==> src/rtl/pfm_pred_filter.sv <==
// pfm_pred_filter
//   Core-side consumer of the prefetch monitor's prediction channel. Incoming
//   predicted byte addresses are reduced to cache-line tags and compared
//   against a small fully associative filter of recently issued lines. Hits
//   are consumed and dropped. Misses are queued in a FIFO, recorded in the
//   filter with round-robin replacement, and issued to the L1 prefetch port
//   as line-aligned addresses.
//
// Optional feature macro: PFM_PRED_FILTER_STATS_EN
//   When defined, the block exports saturating 16-bit event counters
//   (stat_drop, stat_issue, stat_stall). When undefined, those ports and
//   counters are absent.
//
// Ports:
//   clk         clock
//   reset       synchronous active-high reset
//   pred_addr   predicted byte address (ignored while pred_valid=0)
//   pred_valid  prediction valid
//   pred_retry  high while the FIFO is full; the sender holds its request
//   pf_addr     line-aligned prefetch address (FIFO head, 0 when empty)
//   pf_valid    prefetch request valid (FIFO not empty)
//   pf_retry    high when L1 cannot accept; pf_addr/pf_valid hold
//   flush       invalidates every filter entry and rewinds replacement pointer
//   stat_drop   (optional) filter-hit drop count
//   stat_issue  (optional) completed prefetch transfer count
//   stat_stall  (optional) cycles with pred_valid && pred_retry
module pfm_pred_filter #(
  parameter int AddrBits    = 48,
  parameter int LineBits    = 6,
  parameter int FiltEntries = 8,
  parameter int FifoDepth   = 4
) (
  input  logic                clk,
  input  logic                reset,
  input  logic [AddrBits-1:0] pred_addr,
  input  logic                pred_valid,
  output logic                pred_retry,
  output logic [AddrBits-1:0] pf_addr,
  output logic                pf_valid,
  input  logic                pf_retry,
  input  logic                flush
`ifdef PFM_PRED_FILTER_STATS_EN
  ,
  output logic [15:0]         stat_drop,
  output logic [15:0]         stat_issue,
  output logic [15:0]         stat_stall
`endif
);

  localparam int TagW     = AddrBits - LineBits;
  localparam int FiltPtrW = $clog2(FiltEntries);
  localparam int FifoPtrW = $clog2(FifoDepth);
  localparam int CountW   = FifoPtrW + 1;

  // Filter state
  logic [TagW-1:0]        filt_tag_reg [FiltEntries];
  logic [FiltEntries-1:0] filt_valid_reg, filt_valid_next;
  logic [FiltPtrW-1:0]    filt_ptr_reg, filt_ptr_next;
  logic [FiltPtrW-1:0]    filt_wr_idx;
  logic [FiltEntries-1:0] hit_vec;

  // FIFO state (tags only; the line offset is always zero)
  logic [TagW-1:0]        fifo_mem [FifoDepth];
  logic [FifoPtrW-1:0]    rd_ptr_reg, wr_ptr_reg;
  logic [CountW-1:0]      count_reg, count_next;

  logic [TagW-1:0]        pred_tag;
  logic                   filt_hit;
  logic                   fifo_full;
  logic                   fifo_empty;
  logic                   pred_accept;
  logic                   enq;
  logic                   deq;

  // Byte offset within the line carries no information for a line prefetch.
  logic                   unused_line_offset;
  assign unused_line_offset = ^pred_addr[LineBits-1:0];

  assign pred_tag = pred_addr[AddrBits-1:LineBits];

  // Parallel tag compare across all filter entries.
  generate
    for (genvar gi = 0; gi < FiltEntries; gi++) begin : g_cmp
      assign hit_vec[gi] = filt_valid_reg[gi] && (filt_tag_reg[gi] == pred_tag);
    end
  endgenerate

  // A prediction arriving together with flush must not match entries that
  // are being invalidated on this same edge.
  assign filt_hit    = (|hit_vec) && !flush;

  assign fifo_full   = (count_reg == CountW'(FifoDepth));
  assign fifo_empty  = (count_reg == '0);

  // Retry looks at registered occupancy only: a full FIFO never accepts,
  // even if the head drains on the same edge.
  assign pred_retry  = fifo_full;
  assign pred_accept = pred_valid && !fifo_full;
  assign enq         = pred_accept && !filt_hit;
  assign deq         = !fifo_empty && !pf_retry;

  assign pf_valid    = !fifo_empty;
  assign pf_addr     = fifo_empty ? '0 : {fifo_mem[rd_ptr_reg], {LineBits{1'b0}}};

  // Filter next state: flush clears first, then a same-cycle miss lands in
  // entry 0 so it survives the flush.
  always_comb begin
    filt_valid_next = filt_valid_reg;
    filt_ptr_next   = filt_ptr_reg;
    filt_wr_idx     = filt_ptr_reg;
    if (flush) begin
      filt_valid_next = '0;
      filt_ptr_next   = '0;
      filt_wr_idx     = '0;
    end
    if (enq) begin
      filt_valid_next[filt_wr_idx] = 1'b1;
      filt_ptr_next                = filt_wr_idx + FiltPtrW'(1);
    end
  end

  always_ff @(posedge clk) begin
    if (reset) begin
      filt_valid_reg <= '0;
      filt_ptr_reg   <= '0;
    end else begin
      filt_valid_reg <= filt_valid_next;
      filt_ptr_reg   <= filt_ptr_next;
    end
  end

  // Tag storage needs no reset; the valid bits qualify it.
  always_ff @(posedge clk) begin
    if (!reset && enq) begin
      filt_tag_reg[filt_wr_idx] <= pred_tag;
    end
  end

  // FIFO storage
  always_ff @(posedge clk) begin
    if (enq) begin
      fifo_mem[wr_ptr_reg] <= pred_tag;
    end
  end

  always_comb begin
    count_next = count_reg;
    case ({enq, deq})
      2'b10:   count_next = count_reg + CountW'(1);
      2'b01:   count_next = count_reg - CountW'(1);
      default: count_next = count_reg;
    endcase
  end

  // Depth is a power of two, so pointers wrap naturally.
  always_ff @(posedge clk) begin
    if (reset) begin
      rd_ptr_reg <= '0;
      wr_ptr_reg <= '0;
      count_reg  <= '0;
    end else begin
      if (enq) begin
        wr_ptr_reg <= wr_ptr_reg + FifoPtrW'(1);
      end
      if (deq) begin
        rd_ptr_reg <= rd_ptr_reg + FifoPtrW'(1);
      end
      count_reg <= count_next;
    end
  end

`ifdef PFM_PRED_FILTER_STATS_EN
  logic [15:0] stat_drop_reg, stat_issue_reg, stat_stall_reg;
  logic        drop_evt, stall_evt;

  assign drop_evt  = pred_accept && filt_hit;
  assign stall_evt = pred_valid && fifo_full;

  // Saturating counters; flush leaves them alone.
  always_ff @(posedge clk) begin
    if (reset) begin
      stat_drop_reg  <= '0;
      stat_issue_reg <= '0;
      stat_stall_reg <= '0;
    end else begin
      if (drop_evt && (stat_drop_reg != 16'hFFFF)) begin
        stat_drop_reg <= stat_drop_reg + 16'd1;
      end
      if (deq && (stat_issue_reg != 16'hFFFF)) begin
        stat_issue_reg <= stat_issue_reg + 16'd1;
      end
      if (stall_evt && (stat_stall_reg != 16'hFFFF)) begin
        stat_stall_reg <= stat_stall_reg + 16'd1;
      end
    end
  end

  assign stat_drop  = stat_drop_reg;
  assign stat_issue = stat_issue_reg;
  assign stat_stall = stat_stall_reg;
`endif

endmodule

==> config.mk <==
export PLATFORM = ihp-sg13g2
export DESIGN_NAME = pfm_pred_filter
export DESIGN_NICKNAME = d
export VERILOG_FILES = /design/src/rtl/pfm_pred_filter.sv
export SDC_FILE = /design/constraint.sdc
export NUM_CORES = 1
export LEC_CHECK = 0
export BUFFER_PORTS_ARGS = -buffer_cell sg13g2_buf_4
export CORE_AREA = 20 20 311 314
export CTS_BUF_LIST = sg13g2_buf_16
export CTS_CLUSTER_DIAMETER = 120
export DETAILED_ROUTE_END_ITERATION = 16
export DIE_AREA = 0 0 331 334
export GPL_TIMING_DRIVEN = 1
export PLACE_DENSITY = 0.78
export SLEW_MARGIN = 15
export SYNTH_ARGS = -nofsm -noshare
export SYNTH_HDL_FRONTEND = slang
export SYNTH_SLANG_ARGS = --single-unit
==> constraint.sdc <==
create_clock -name clk -period 2.85 [get_ports clk]
set_clock_uncertainty 0.05 [all_clocks]
set_input_delay 0.855 -clock clk [delete_from_list [all_inputs] [get_ports clk]]
set_output_delay 0.855 -clock clk [all_outputs]
set_load 0.03 [all_outputs]
-- Word level (Yosys, flattened, before mapping)
Memory sizes are Yosys's and may differ from the RTL's. A register that Yosys moved wholly into a read port is not among the register bits.
Index checks and enable logic that the tools add are counted.
- register bits after elaboration: 18
- output and inout bits: 50
- memories kept: 2
- RAM bits: 504
- input bits: 53
- memories (memory ; depth ; bits a word ; read ports ; clocked after memory_dff ; wr ports ; line ; source):
    filt_tag_reg ; 8 ; 42 ; 8 ; 0 ; 1 ; 56 ; logic [TagW-1:0] filt_tag_reg [FiltEntries];
    fifo_mem ; 4 ; 42 ; 1 ; 1 ; 1 ; 63 ; logic [TagW-1:0] fifo_mem [FifoDepth];
- $lt $le $gt $ge: 2
- mux-type cells: 14
- equality and inequality tests: 11
- reduce and logical (&&, ||, !) cells: 23
- add/sub/neg operators: 5
- bitwise logic cells: 1
- operators with widths (kind ; number):
    == test 42 bit ; 8
    two-way mux 48 bit ; 1
    two-way mux 8 bit ; 2
    logical AND 1 bit ; 14
    OR 8 bit ; 1
    OR reduction 8 bit ; 1
    adder 3 x 1 -> 3 bit, second input constant ; 2
    zero test 1 bit ; 6
    two-way mux 3 bit ; 2
    case mux 3 bit (2 select lines) ; 1
    two-way mux 1 bit ; 5
    adder 2 x 1 -> 2 bit, second input constant ; 2
    less-than comparator 3 x 4 -> 1 bit, second input constant ; 1
    two-way mux 2 bit ; 2
    demux 1 bit (select 3 bit) ; 1
    == test 3 bit, second input constant ; 1
    greater-or-equal comparator 3 x 1 -> 1 bit, second input constant ; 1
    zero test 3 bit ; 1
    subtractor 3 x 1 -> 3 bit, second input constant ; 1
    == test 2 x 1 -> 1 bit, second input constant ; 1
    == test 2 bit, second input constant ; 1
    nonzero test 2 bit ; 1

-- Depth between registers and ports, before layout
Gate-level depths: netlist of run 1.
- depth in word-level cells: 9
- gate-level depth with buffers: 16
- gate-level depth less buffers: 9

-- Worst setup path before layout of run 1
Ideal clock, no wire load.
- kind: input-to-reg
- start point: input port pred_addr[39]
- end point: memory fifo_mem[2][13] (netlist name)
- required time: 2.678 ns
- setup slack: 0.322 ns
- stages: 16
- data arrival time: 2.356 ns
- setup time: 0.122 ns
- cells stage by stage: buf_8 buf_16 nand2b_2 nand4_1 nor4_2 nand4_1 nor4_2 or4_1 buf_4 a221oi_1 buf_4 buf_16 nand3_1 buf_8 buf_16 mux2_1
- longest elaborated chain between the ends: 8
- ends and longest elaborated chain (element ; line ; source):
    from (decl) ; 35 ; input logic [AddrBits-1:0] pred_addr,
    == test 42 bit ; 84 ; assign hit_vec[gi] = filt_valid_reg[gi] && (filt_tag_reg[gi] == pred_tag);
    logical AND 1 bit ; 84 ;
    OR reduction 8 bit * ; 90 ; assign filt_hit = (|hit_vec) && !flush;
    logical AND 1 bit * ; 90 ;
    zero test 1 bit * ; 99 ; assign enq = pred_accept && !filt_hit;
    logical AND 1 bit * ; 99 ;
    two-way mux 1 bit * ; 141 ; if (enq) begin
    two-way mux 1 bit (not written as such) * ; 142 ; fifo_mem[wr_ptr_reg] <= pred_tag;
    to (decl) ; 63 ;
Mark *: on every way between the ends. The rest lies on a longest branch, timed or not.

-- Final worst setup path of run 1
- start point: input port pred_addr[27]
- end point: memory filt_tag_reg[3][30] (netlist name)
- longest elaborated chain between the ends: 9
- ends and longest elaborated chain (element ; line ; source):
    == test 42 bit ; 84 ;
    logical AND 1 bit ; 84 ;
    OR reduction 8 bit * ; 90 ;
    logical AND 1 bit * ; 90 ;
    zero test 1 bit * ; 99 ;
    logical AND 1 bit * ; 99 ;
    logical AND 1 bit * ; 134 ; if (!reset && enq) begin
    two-way mux 1 bit * ; 134 ;
    two-way mux 1 bit (not written as such) * ; 135 ; filt_tag_reg[filt_wr_idx] <= pred_tag;
    to (decl) ; 56 ;
Marked as above.

==> flow_metrics.env, run 1 <==
export IMPL_outcome="finished with violations"
export IMPL_violations="fanout limit, setup timing"
export IMPL_drv_fanout=1
export IMPL_h_tree_depth=4
export IMPL_portBuffers=90
export IMPL_cts_clk_slew_worst_paths_ns=0.02
export IMPL_ant_nets=0
export IMPL_ios=103
export IMPL_arrival_ns=3.18
export IMPL_setup_viol=507
export IMPL_grt_first_pass_wirelength_microns=140000
export IMPL_tap_cells=0
export IMPL_ys_warn_count=1
export IMPL_min_period_ns=3.02
export IMPL_vias_per_cell=5.83
export IMPL_start_util_pct=57.6
export IMPL_pre_cts_ws_ns=-0.493
export IMPL_grtUsageTotal_pct=11.1
export IMPL_areaGrowthSynthToFinish_pct=26.5
export IMPL_place_area_sq_um=54800
export IMPL_post_route_period_util_pct=106
export IMPL_ys_top_cells_by_area="dfrbpq_1 53%, mux2_1 19%, xnor2_1 7.0%"
export IMPL_chipWidth_microns=331
export IMPL_worst_slack_ns=-0.172
export IMPL_powerDensity_nw_per_um2=348
export IMPL_avgRoutedWirePerCell_microns=33.5
export IMPL_core_area_sq_um=84500
export IMPL_place_congestion=0.489
export IMPL_synth_cell_types=35
export IMPL_maxCapViolCount=0
export IMPL_syn_area_sq_um=48700
export IMPL_r2r_setup_slack_ns=0.20
export IMPL_post_dp_hpwl_microns=71900
export IMPL_worstSetupPathType="in2reg"
export IMPL_end_kind="flop"
export IMPL_antenna_cells_inserted=0
export IMPL_clock_sinks=524
export IMPL_clk_latency_ns=0.33
export IMPL_hold_path_class="reg2reg"
export IMPL_clockBufferDepth=3
export IMPL_avgSynthCellArea_sq_um=25.3
export IMPL_fill_cells=3252
export IMPL_syn_inst=1927
export IMPL_yosys_area_top_type_share_pct=52.7
export IMPL_overflow=0
export IMPL_seq_area_frac_synth_pct=52.7
export IMPL_die_area_sq_um=111000
export IMPL_fmax_mhz=331
export IMPL_holdBufCountCts=0
export IMPL_critical_path_max_fanout=8
export IMPL_numCtsBuffers=83
export IMPL_first_iter_violations=817
export IMPL_final_cell_area_sq_um=61600
export IMPL_first_global_vias=17800
export IMPL_wl_microns=96000
export IMPL_antenna_found_initial=0
export IMPL_die_h_microns=334
export IMPL_p_leak_nw=2040
export IMPL_synth_main_ff_cell="dfrbpq_1"
export IMPL_grt_max_degree=17
export IMPL_worstPathRequired_ns=3.01
export IMPL_largest_reg_flops=336
export IMPL_tightest_slew_ns=0.407
export IMPL_drive_above_1_share_pct=16.2
export IMPL_cts_tree="built"
export IMPL_rsz0062_at_grt="true"
export IMPL_root_buffer="buf_16"
export IMPL_drc=0
export IMPL_synth_seq_cells=524
export IMPL_firstDrtPassIters=5
export IMPL_yosys_top_cells_count="524 x dfrbpq_1, 504 x mux2_1, 235 x xnor2_1"
export IMPL_slew_viol_final=0
export IMPL_peakVddDrop_mv=5.79
export IMPL_whs_ns=0.240
export IMPL_worst_setup_path_start_kind="input port"
export IMPL_nets=2904
export IMPL_yosysTopAreaCell="dfrbpq_1"
export IMPL_vias=16700
export IMPL_synth_most_common_cell="dfrbpq_1"
export IMPL_max_slew_margin_pct=83.8
export IMPL_core_rowCount=77
export IMPL_hold_viol=0
[cell families after synthesis]
group	after synthesis	synth area share (%)
muxes	546	22.1
xor gates and xnor gates	297	8.86
AOI/OAI and AO/OA	31	0.674
other	2	0.0298
and+or+nand+nor	303	6.39
buffers and inverters	224	9.24
DFF	524	52.7
[worst max-delay path, cell delays in order]
cell and delay (ns):
buf_16 0.06, xnor2_1 0.16, nand4_1 0.28, buf_4 0.16, nor4_2 0.15, buf_8 0.13
nand4_1 0.11, buf_2 0.12, o21ai_1 0.10, or4_1 0.19, buf_1 0.12, a21o_1 0.14
buf_8 0.10, nor3_2 0.05, buf_8 0.13, buf_1 0.10, buf_8 0.08, mux2_1 0.12
[placed cells by master, fill, tap and decap left out, types with 3 or more instances in the layout]
master	synthesis	layout
a21o_1	10	10
a21oi_1	7	7
a22oi_1	3	3
buf_1	72	173
buf_16	36	167
buf_2	2	55
buf_4	6	121
buf_8	91	99
dfrbpq_1	524	524
inv_1	17	17
mux2_1	504	504
mux4_1	42	42
nand2_1	9	9
nand2b_1	75	75
nand3_1	23	23
nand4_1	74	74
nor2_1	11	11
nor2b_1	47	47
nor3_1	12	11
nor4_1	25	23
nor4_2	14	16
o21ai_1	10	10
tiehi	1	524
tielo	1	6
xnor2_1	235	235
xor2_1	62	62
[through the flow]
step / power [mW] / setup TNS [ns] / std cells / util (%)
2_1_floorplan: 13.4 / 0 / 2455 / -
3_3_place_gp: 14.0 / -179.30 / 2725 / 64.8
3_5_place_dp: 14.1 / -202.14 / 2725 / 64.8
4_1_cts: 21.4 / -6.21 / 2838 / 70.9
5_1_grt: 22.0 / -63.87 / 2864 / 72.8
6_report: 21.4 / -43.54 / 2864 / 72.8
[power breakdown]
group | switching, mW | internal, mW
logic | 0.984 | 1.39
clock network | 2.37 | 4.94
registers | 0.416 | 11.3
[metal layers]
layer | up-vias | track usage (%) | wire length (microns)
Metal1 | 8514 | - | -
Metal2 | 7834 | 27.9 | 53300
Metal3 | 336 | 17.2 | 39900
Metal4 | 14 | 0.183 | 2560
Metal5 | - | 0 | 255
[what timing repair did]
action,CTS,global route
setup buffers,15,26
endpoints found under the hold margin,0,0
setup endpoints to repair,484,494
pin swaps,10,7
gates resized for setup,44,109
[final timing paths]
| kind | from | end | cells past startpoint |
|---|---|---|---|
| max | pred_addr[27] | filt_tag_reg[3][30] | 18 |
| min reg2reg | filt_valid_reg[0] | filt_valid_reg[0] | 2 |
| max reg2reg | filt_tag_reg[6][21] | filt_tag_reg[3][30] | 17 |
| min | filt_valid_reg[0] | filt_valid_reg[0] | 2 |
[layout make-up]
type	count	area [sq um]	area share, %
sequential	524	25700	41.7
multi-input combinational	1177	18500	30.1
timing repair buffer	518	9020	14.7
clock buffer	97	4400	7.15
tie	530	3850	6.25
inverter	17	92.5	0.150
clock inverter	1	10.9	0.0177
No activity file was read; power rests on OpenSTA's default activity.
==> inputs of run 2 (changes only) <==
--- a/config.mk
+++ b/config.mk
@@ -13,6 +13,7 @@
 export DIE_AREA = 0 0 331 334
 export GPL_TIMING_DRIVEN = 1
 export PLACE_DENSITY = 0.78
+export SKIP_LAST_GASP = 1
 export SLEW_MARGIN = 15
 export SYNTH_ARGS = -nofsm -noshare
 export SYNTH_HDL_FRONTEND = slang
==> run 2 against run 1 <==
  * The flow still finishes with violations (fanout limit, setup timing)
  * Critical endpoint unchanged
  * Hold slack stayed put
  * Cell count unchanged
  * Total power stayed put
  * Largest cell class unchanged
==> flow_metrics.env, run 2 (synthesis gave the netlist of run 1 again) <==
export IMPL_outcome="finished with violations"
export IMPL_violations="fanout limit, setup timing"
export IMPL_portBuffers=90
export IMPL_maxCapViolCount=0
export IMPL_grt_max_degree=17
export IMPL_grt_first_pass_wirelength_microns=140000
export IMPL_overflow=0
export IMPL_fmax_mhz=331
export IMPL_mostFrequentLayoutCells="524 x dfrbpq_1, 524 x tiehi, 504 x mux2_1"
export IMPL_fill_cells=3252
export IMPL_core_area_sq_um=84500
export IMPL_min_period_ns=3.02
export IMPL_root_buffer="buf_16"
export IMPL_seq_power_share_pct=54.8
export IMPL_pre_cts_ws_ns=-0.493
export IMPL_start_util_pct=57.6
export IMPL_numCtsBuffers=83
export IMPL_clock_sinks=524
export IMPL_clk_latency_ns=0.33
export IMPL_worst_slack_ns=-0.173
export IMPL_worstPathRequired_ns=3.01
export IMPL_powerDensity_nw_per_um2=348
export IMPL_largest_reg_flops=336
export IMPL_first_iter_violations=817
export IMPL_post_route_period_util_pct=106
export IMPL_cts_clk_slew_worst_paths_ns=0.02
export IMPL_place_congestion=0.489
export IMPL_hold_path_class="reg2reg"
export IMPL_hold_viol=0
export IMPL_drive_above_1_share_pct=16.1
export IMPL_end_kind="flop"
export IMPL_p_total_mw=21.4
export IMPL_areaGrowthSynthToFinish_pct=26.5
export IMPL_die_h_microns=334
export IMPL_peakVddDrop_mv=5.79
export IMPL_arrival_ns=3.18
export IMPL_post_dp_hpwl_microns=71900
export IMPL_antenna_cells_inserted=0
export IMPL_critical_path_max_fanout=8
export IMPL_drc=0
export IMPL_worst_setup_path_start_kind="input port"
export IMPL_grtUsageTotal_pct=11.1
export IMPL_rsz0062_at_grt="true"
export IMPL_nets=2904
export IMPL_combPwrFrac_pct=11.1
export IMPL_intPower_mw=17.7
export IMPL_cts_tree="built"
export IMPL_core_rowCount=77
export IMPL_worstSetupPathType="in2reg"
export IMPL_antenna_found_initial=0
export IMPL_instances_no_fill=2864
export IMPL_whs_ns=0.240
export IMPL_p_leak_nw=2040
export IMPL_vias=16700
export IMPL_placed_cells=2725
export IMPL_wl_microns=96000
export IMPL_tap_cells=0
export IMPL_vias_per_cell=5.83
export IMPL_avgRoutedWirePerCell_microns=33.5
export IMPL_clockBufferDepth=3
export IMPL_p_switching_mw=3.77
export IMPL_setup_viol=507
export IMPL_ant_nets=0
export IMPL_chipWidth_microns=331
export IMPL_p_sw_share_pct=17.6
export IMPL_tightest_slew_ns=0.407
export IMPL_ios=103
export IMPL_max_slew_margin_pct=83.8
export IMPL_pwr_share_clk_pct=34.1
export IMPL_h_tree_depth=4
export IMPL_slew_viol_final=0
export IMPL_drv_fanout=1
export IMPL_firstDrtPassIters=5
export IMPL_first_global_vias=17800
export IMPL_die_area_sq_um=111000
==> run 2: worst paths after layout <==
| path | cells after the start | end | from | slack (ns) |
|---|---|---|---|---|
| max | 18 | filt_tag_reg[3][30] | pred_addr[27] | -0.17 |
| min | 2 | filt_valid_reg[0] | filt_valid_reg[0] | 0.24 |
| min reg2reg | 2 | filt_valid_reg[0] | filt_valid_reg[0] | 0.24 |
| max reg2reg | 17 | filt_tag_reg[3][30] | filt_tag_reg[6][21] | 0.20 |
==> run 2: power by group through the flow <==
stage	Clock (mW)	Sequential (mW)	Combinational [mW]
6_report	7.31	11.8	2.38
5_1_grt	7.59	11.8	2.55
4_1_cts	7.31	11.8	2.33
3_5_place_dp	0	11.8	2.25
3_3_place_gp	0	11.8	2.20
2_1_floorplan	0	11.7	1.71
==> run 2: area by class of cell <==
cell class              count  area (sq um)  area share (%)
repair buffers            518          9020            14.7
clock buffers              97          4400            7.15
multi-input cells        1177         18500            30.1
flip-flops and latches    524         25700            41.7
inverters                  17          92.5           0.150
tie cells                 530          3850            6.25
clock inverters             1          10.9          0.0177
==> run 2: per-layer routing <==
metal / wire length [microns] / GRT usage (%)
Metal5: 255 / 0
Metal4: 2600 / 0.183
Metal3: 39900 / 17.2
Metal2: 53200 / 27.9
==> run 2: repair_timing <==
item,CTS,global route
hold buffers,0,0
gates cloned,0,0
setup buffers,15,26
pin swaps,10,7
gates resized for setup,44,108
endpoints found under the setup margin,484,494
==> run 2: worst max-delay path: stages <==
cell     delay (ns)
buf_16         0.06
xnor2_1        0.16
nand4_1        0.28
buf_4          0.16
nor4_2         0.15
buf_8          0.13
nand4_1        0.11
buf_2          0.12
o21ai_1        0.10
or4_1          0.19
buf_1          0.12
a21o_1         0.14
buf_8          0.10
nor3_2         0.05
buf_8          0.13
buf_1          0.10
buf_8          0.08
mux2_1         0.12
==> run 2: per-stage QoR <==
stage / TNS (ns) / util (%) / area, sq um
global placement: -179.30 / 64.8 / 54800
global route: -63.88 / 72.8 / 61600
detailed placement: -202.14 / 64.8 / 54800
finish: -43.55 / 72.8 / 61600
CTS: -6.21 / 70.9 / 59900
floorplan: 0 / - / 52500
==> inputs of run 3 (changes only) <==
--- a/config.mk
+++ b/config.mk
@@ -6,13 +6,13 @@
 export NUM_CORES = 1
 export LEC_CHECK = 0
 export BUFFER_PORTS_ARGS = -buffer_cell sg13g2_buf_4
-export CORE_AREA = 20 20 311 314
+export CORE_AREA = 18 18 302 305
 export CTS_BUF_LIST = sg13g2_buf_16
 export CTS_CLUSTER_DIAMETER = 120
 export DETAILED_ROUTE_END_ITERATION = 16
-export DIE_AREA = 0 0 331 334
+export DIE_AREA = 0 0 320 323
 export GPL_TIMING_DRIVEN = 1
-export PLACE_DENSITY = 0.78
+export PLACE_DENSITY = 0.81
 export SKIP_LAST_GASP = 1
 export SLEW_MARGIN = 15
 export SYNTH_ARGS = -nofsm -noshare
==> run 3 against run 2 <==
  * Utilization increased by 4.1 points
  * The flow still finishes with violations (fanout limit, setup timing)
  * Global-route usage increased by 1.2 points
  * Hold slack improved by 0.020 ns
  * Clock power about the same
  * Via count increased by 2.1%
  * Total power about the same
  * Non-clock buffer count increased by 14
  * Register-to-register slack got worse by 0.04 ns
==> flow_metrics.env, run 3 (synthesis gave the netlist of run 1 again) <==
export IMPL_slowest_stage="nand4_1"
export IMPL_post_dp_hpwl_microns=71900
export IMPL_p_switching_mw=3.78
export IMPL_r2r_setup_slack_ns=0.16
export IMPL_antenna_found_initial=0
export IMPL_ant_nets=0
export IMPL_pwr_share_clk_pct=34.0
export IMPL_outcome="finished with violations"
export IMPL_arrival_ns=3.24
export IMPL_portBuffers=90
export IMPL_die_area_sq_um=103000
export IMPL_cts_tree="built"
export IMPL_placed_cells=2729
export IMPL_mostFrequentLayoutCells="524 x dfrbpq_1, 524 x tiehi, 504 x mux2_1"
export IMPL_rr_startpoint="filt_tag_reg[6][21]"
export IMPL_largest_reg_flops=336
export IMPL_rr_worst_depth=16
export IMPL_worst_setup_path_start_kind="input port"
export IMPL_combPwrFrac_pct=11.1
export IMPL_p_sw_share_pct=17.6
export IMPL_first_iter_violations=957
export IMPL_hold_viol=0
export IMPL_tightest_slew_ns=0.501
export IMPL_maxCapViolCount=0
export IMPL_end_kind="flop"
export IMPL_start_util_pct=60.5
export IMPL_grt_first_pass_wirelength_microns=143000
export IMPL_drv_fanout=1
export IMPL_avgRoutedWirePerCell_microns=34.4
export IMPL_root_buffer="buf_16"
export IMPL_critical_path_max_fanout=8
export IMPL_hold_path_depth=1
export IMPL_min_to="filt_valid_reg[5]"
export IMPL_drive_above_1_share_pct=16.8
export IMPL_vias_per_cell=5.92
export IMPL_place_area_sq_um=54700
export IMPL_instances_no_fill=2878
export IMPL_wl_microns=99100
export IMPL_h_tree_depth=4
export IMPL_clock_sinks=524
export IMPL_antenna_cells_inserted=0
export IMPL_vias=17000
export IMPL_use_metal3_pct=17.9
export IMPL_startpoint="pred_addr[27]"
export IMPL_metal4_usage_pct=0.387
export IMPL_cts_clk_slew_worst_paths_ns=0.03
export IMPL_post_route_period_util_pct=108
export IMPL_clk_latency_ns=0.34
export IMPL_peakVddDrop_mv=6.20
export IMPL_hold_path_startpoint="filt_valid_reg[5]"
export IMPL_overflow=0
export IMPL_numCtsBuffers=83
export IMPL_grtUsageTotal_pct=12.2
export IMPL_areaGrowthSynthToFinish_pct=27.2
export IMPL_die_h_microns=323
export IMPL_reg2reg_to="filt_tag_reg[0][25]"
export IMPL_first_global_vias=18100
export IMPL_p_total_mw=21.4
export IMPL_fmax_mhz=325
export IMPL_final_cell_area_sq_um=61900
export IMPL_slew_viol_final=0
export IMPL_p_leak_nw=1800
export IMPL_chipWidth_microns=320
export IMPL_tap_cells=0
export IMPL_worstSetupPathType="in2reg"
export IMPL_grt_max_degree=17
export IMPL_rsz0062_at_grt="true"
export IMPL_drc=0
export IMPL_seq_power_share_pct=54.9
export IMPL_core_rowCount=75
export IMPL_max_slew_margin_pct=80.0
export IMPL_nets=2918
export IMPL_place_congestion=0.504
export IMPL_firstDrtPassIters=5
export IMPL_violations="fanout limit, setup timing"
export IMPL_core_area_sq_um=80400
export IMPL_ios=103
export IMPL_critical_path_cell_chain="buf_16 > xnor2_1 > nand4_1 > buf_4 > nor4_2 > buf_2 > nand4_1 > o21ai_1 > or4_1 > a221oi_1 > buf_4 > buf_8 > nand2_2 > buf_16 > buf_1 > buf_2 > mux2_1"
export IMPL_worst_slack_ns=-0.226
export IMPL_worstPathRequired_ns=3.02
export IMPL_cp_slowest_stage_delay_ns=0.30
export IMPL_clockBufferDepth=3
export IMPL_intPower_mw=17.7
export IMPL_min_period_ns=3.08
export IMPL_setup_viol=513
export IMPL_powerDensity_nw_per_um2=346
export IMPL_metal2_usage_pct=32.2
export IMPL_grt_busiest_layer="Metal2"
export IMPL_hold_path_class="reg2reg"
==> run 3: cell types whose count changed in the layout (fill, tap and decap cells not counted), moves of 2 or more <==
| cell | previous run | this run |
|---|---|---|
| buf_8 | 99 | 104 |
| buf_2 | 54 | 76 |
| buf_16 | 167 | 173 |
| nor4_1 | 23 | 25 |
| buf_4 | 121 | 108 |
| nor4_2 | 16 | 14 |
| buf_1 | 174 | 168 |
==> run 3: how the worst max path moves through the flow <==
| stage | to | slack (ns) | depth (start not counted) |
|---|---|---|---|
| after floorplan | fifo_mem[2][13] | 0.32 | 16 |
| after global placement | fifo_mem[0][13] | -0.58 | 14 |
| after detailed placement | fifo_mem[3][1] | -0.63 | 14 |
| after CTS | fifo_mem[3][32] | -0.13 | 15 |
| after global routing | filt_tag_reg[0][4] | -0.35 | 16 |
| final | filt_tag_reg[0][25] | -0.23 | 17 |
==> run 3: worst max-delay path: cells and delay by family <==
| kind | cells | cell delay [ns] |
|---|---|---|
| compound gates | 2 | 0.34 |
| xor+xnor | 1 | 0.16 |
| buf+inv | 8 | 0.82 |
| mux | 1 | 0.15 |
| simple gates | 5 | 0.91 |
==> run 3: power by group through the flow <==
stage / Sequential, mW / Combinational [mW] / Clock, mW
6_report: 11.8 / 2.39 / 7.29
4_1_cts: 11.8 / 2.34 / 7.28
2_1_floorplan: 11.7 / 1.71 / 0
3_5_place_dp: 11.8 / 2.24 / 0
3_3_place_gp: 11.8 / 2.19 / 0
5_1_grt: 11.8 / 2.56 / 7.56
==> run 3: per-stage QoR <==
stage	setup TNS (ns)	hold WS [ns]	setup slack, ns	utilization [%]
2_1_floorplan	0	0.216	0.322	-
3_3_place_gp	-245.01	0.227	-0.583	68.0
3_5_place_dp	-265.05	0.238	-0.631	68.0
4_1_cts	-31.40	0.254	-0.127	75.9
5_1_grt	-130.58	0.269	-0.348	77.0
6_report	-66.11	0.260	-0.226	77.0
==> run 3: repair_timing <==
action | 4_1_cts | 5_1_grt
hold buffers | 0 | 0
setup buffers | 25 | 32
cloned | 0 | 0
pin swaps | 20 | 3
setup endpoints to repair | 518 | 517
resized for setup | 137 | 68
==> run 3: layout make-up <==
| type | count | area [sq um] |
|---|---|---|
| repair buffers | 532 | 9380 |
| tie cells | 530 | 3850 |
| multi-input cells | 1177 | 18500 |
| clock buffers | 97 | 4400 |
| flip-flops and latches | 524 | 25700 |
| clock inverters | 1 | 10.9 |
| inverters | 17 | 92.5 |
| fillers | 2763 | 18500 |
==> run 3: routing by layer <==
metal / vias to the layer above / routed length (microns)
Metal1: 8542 / -
Metal2: 8100 / 55400
Metal3: 403 / 40000
Metal4: 2 / 3750
Metal5: - / 3
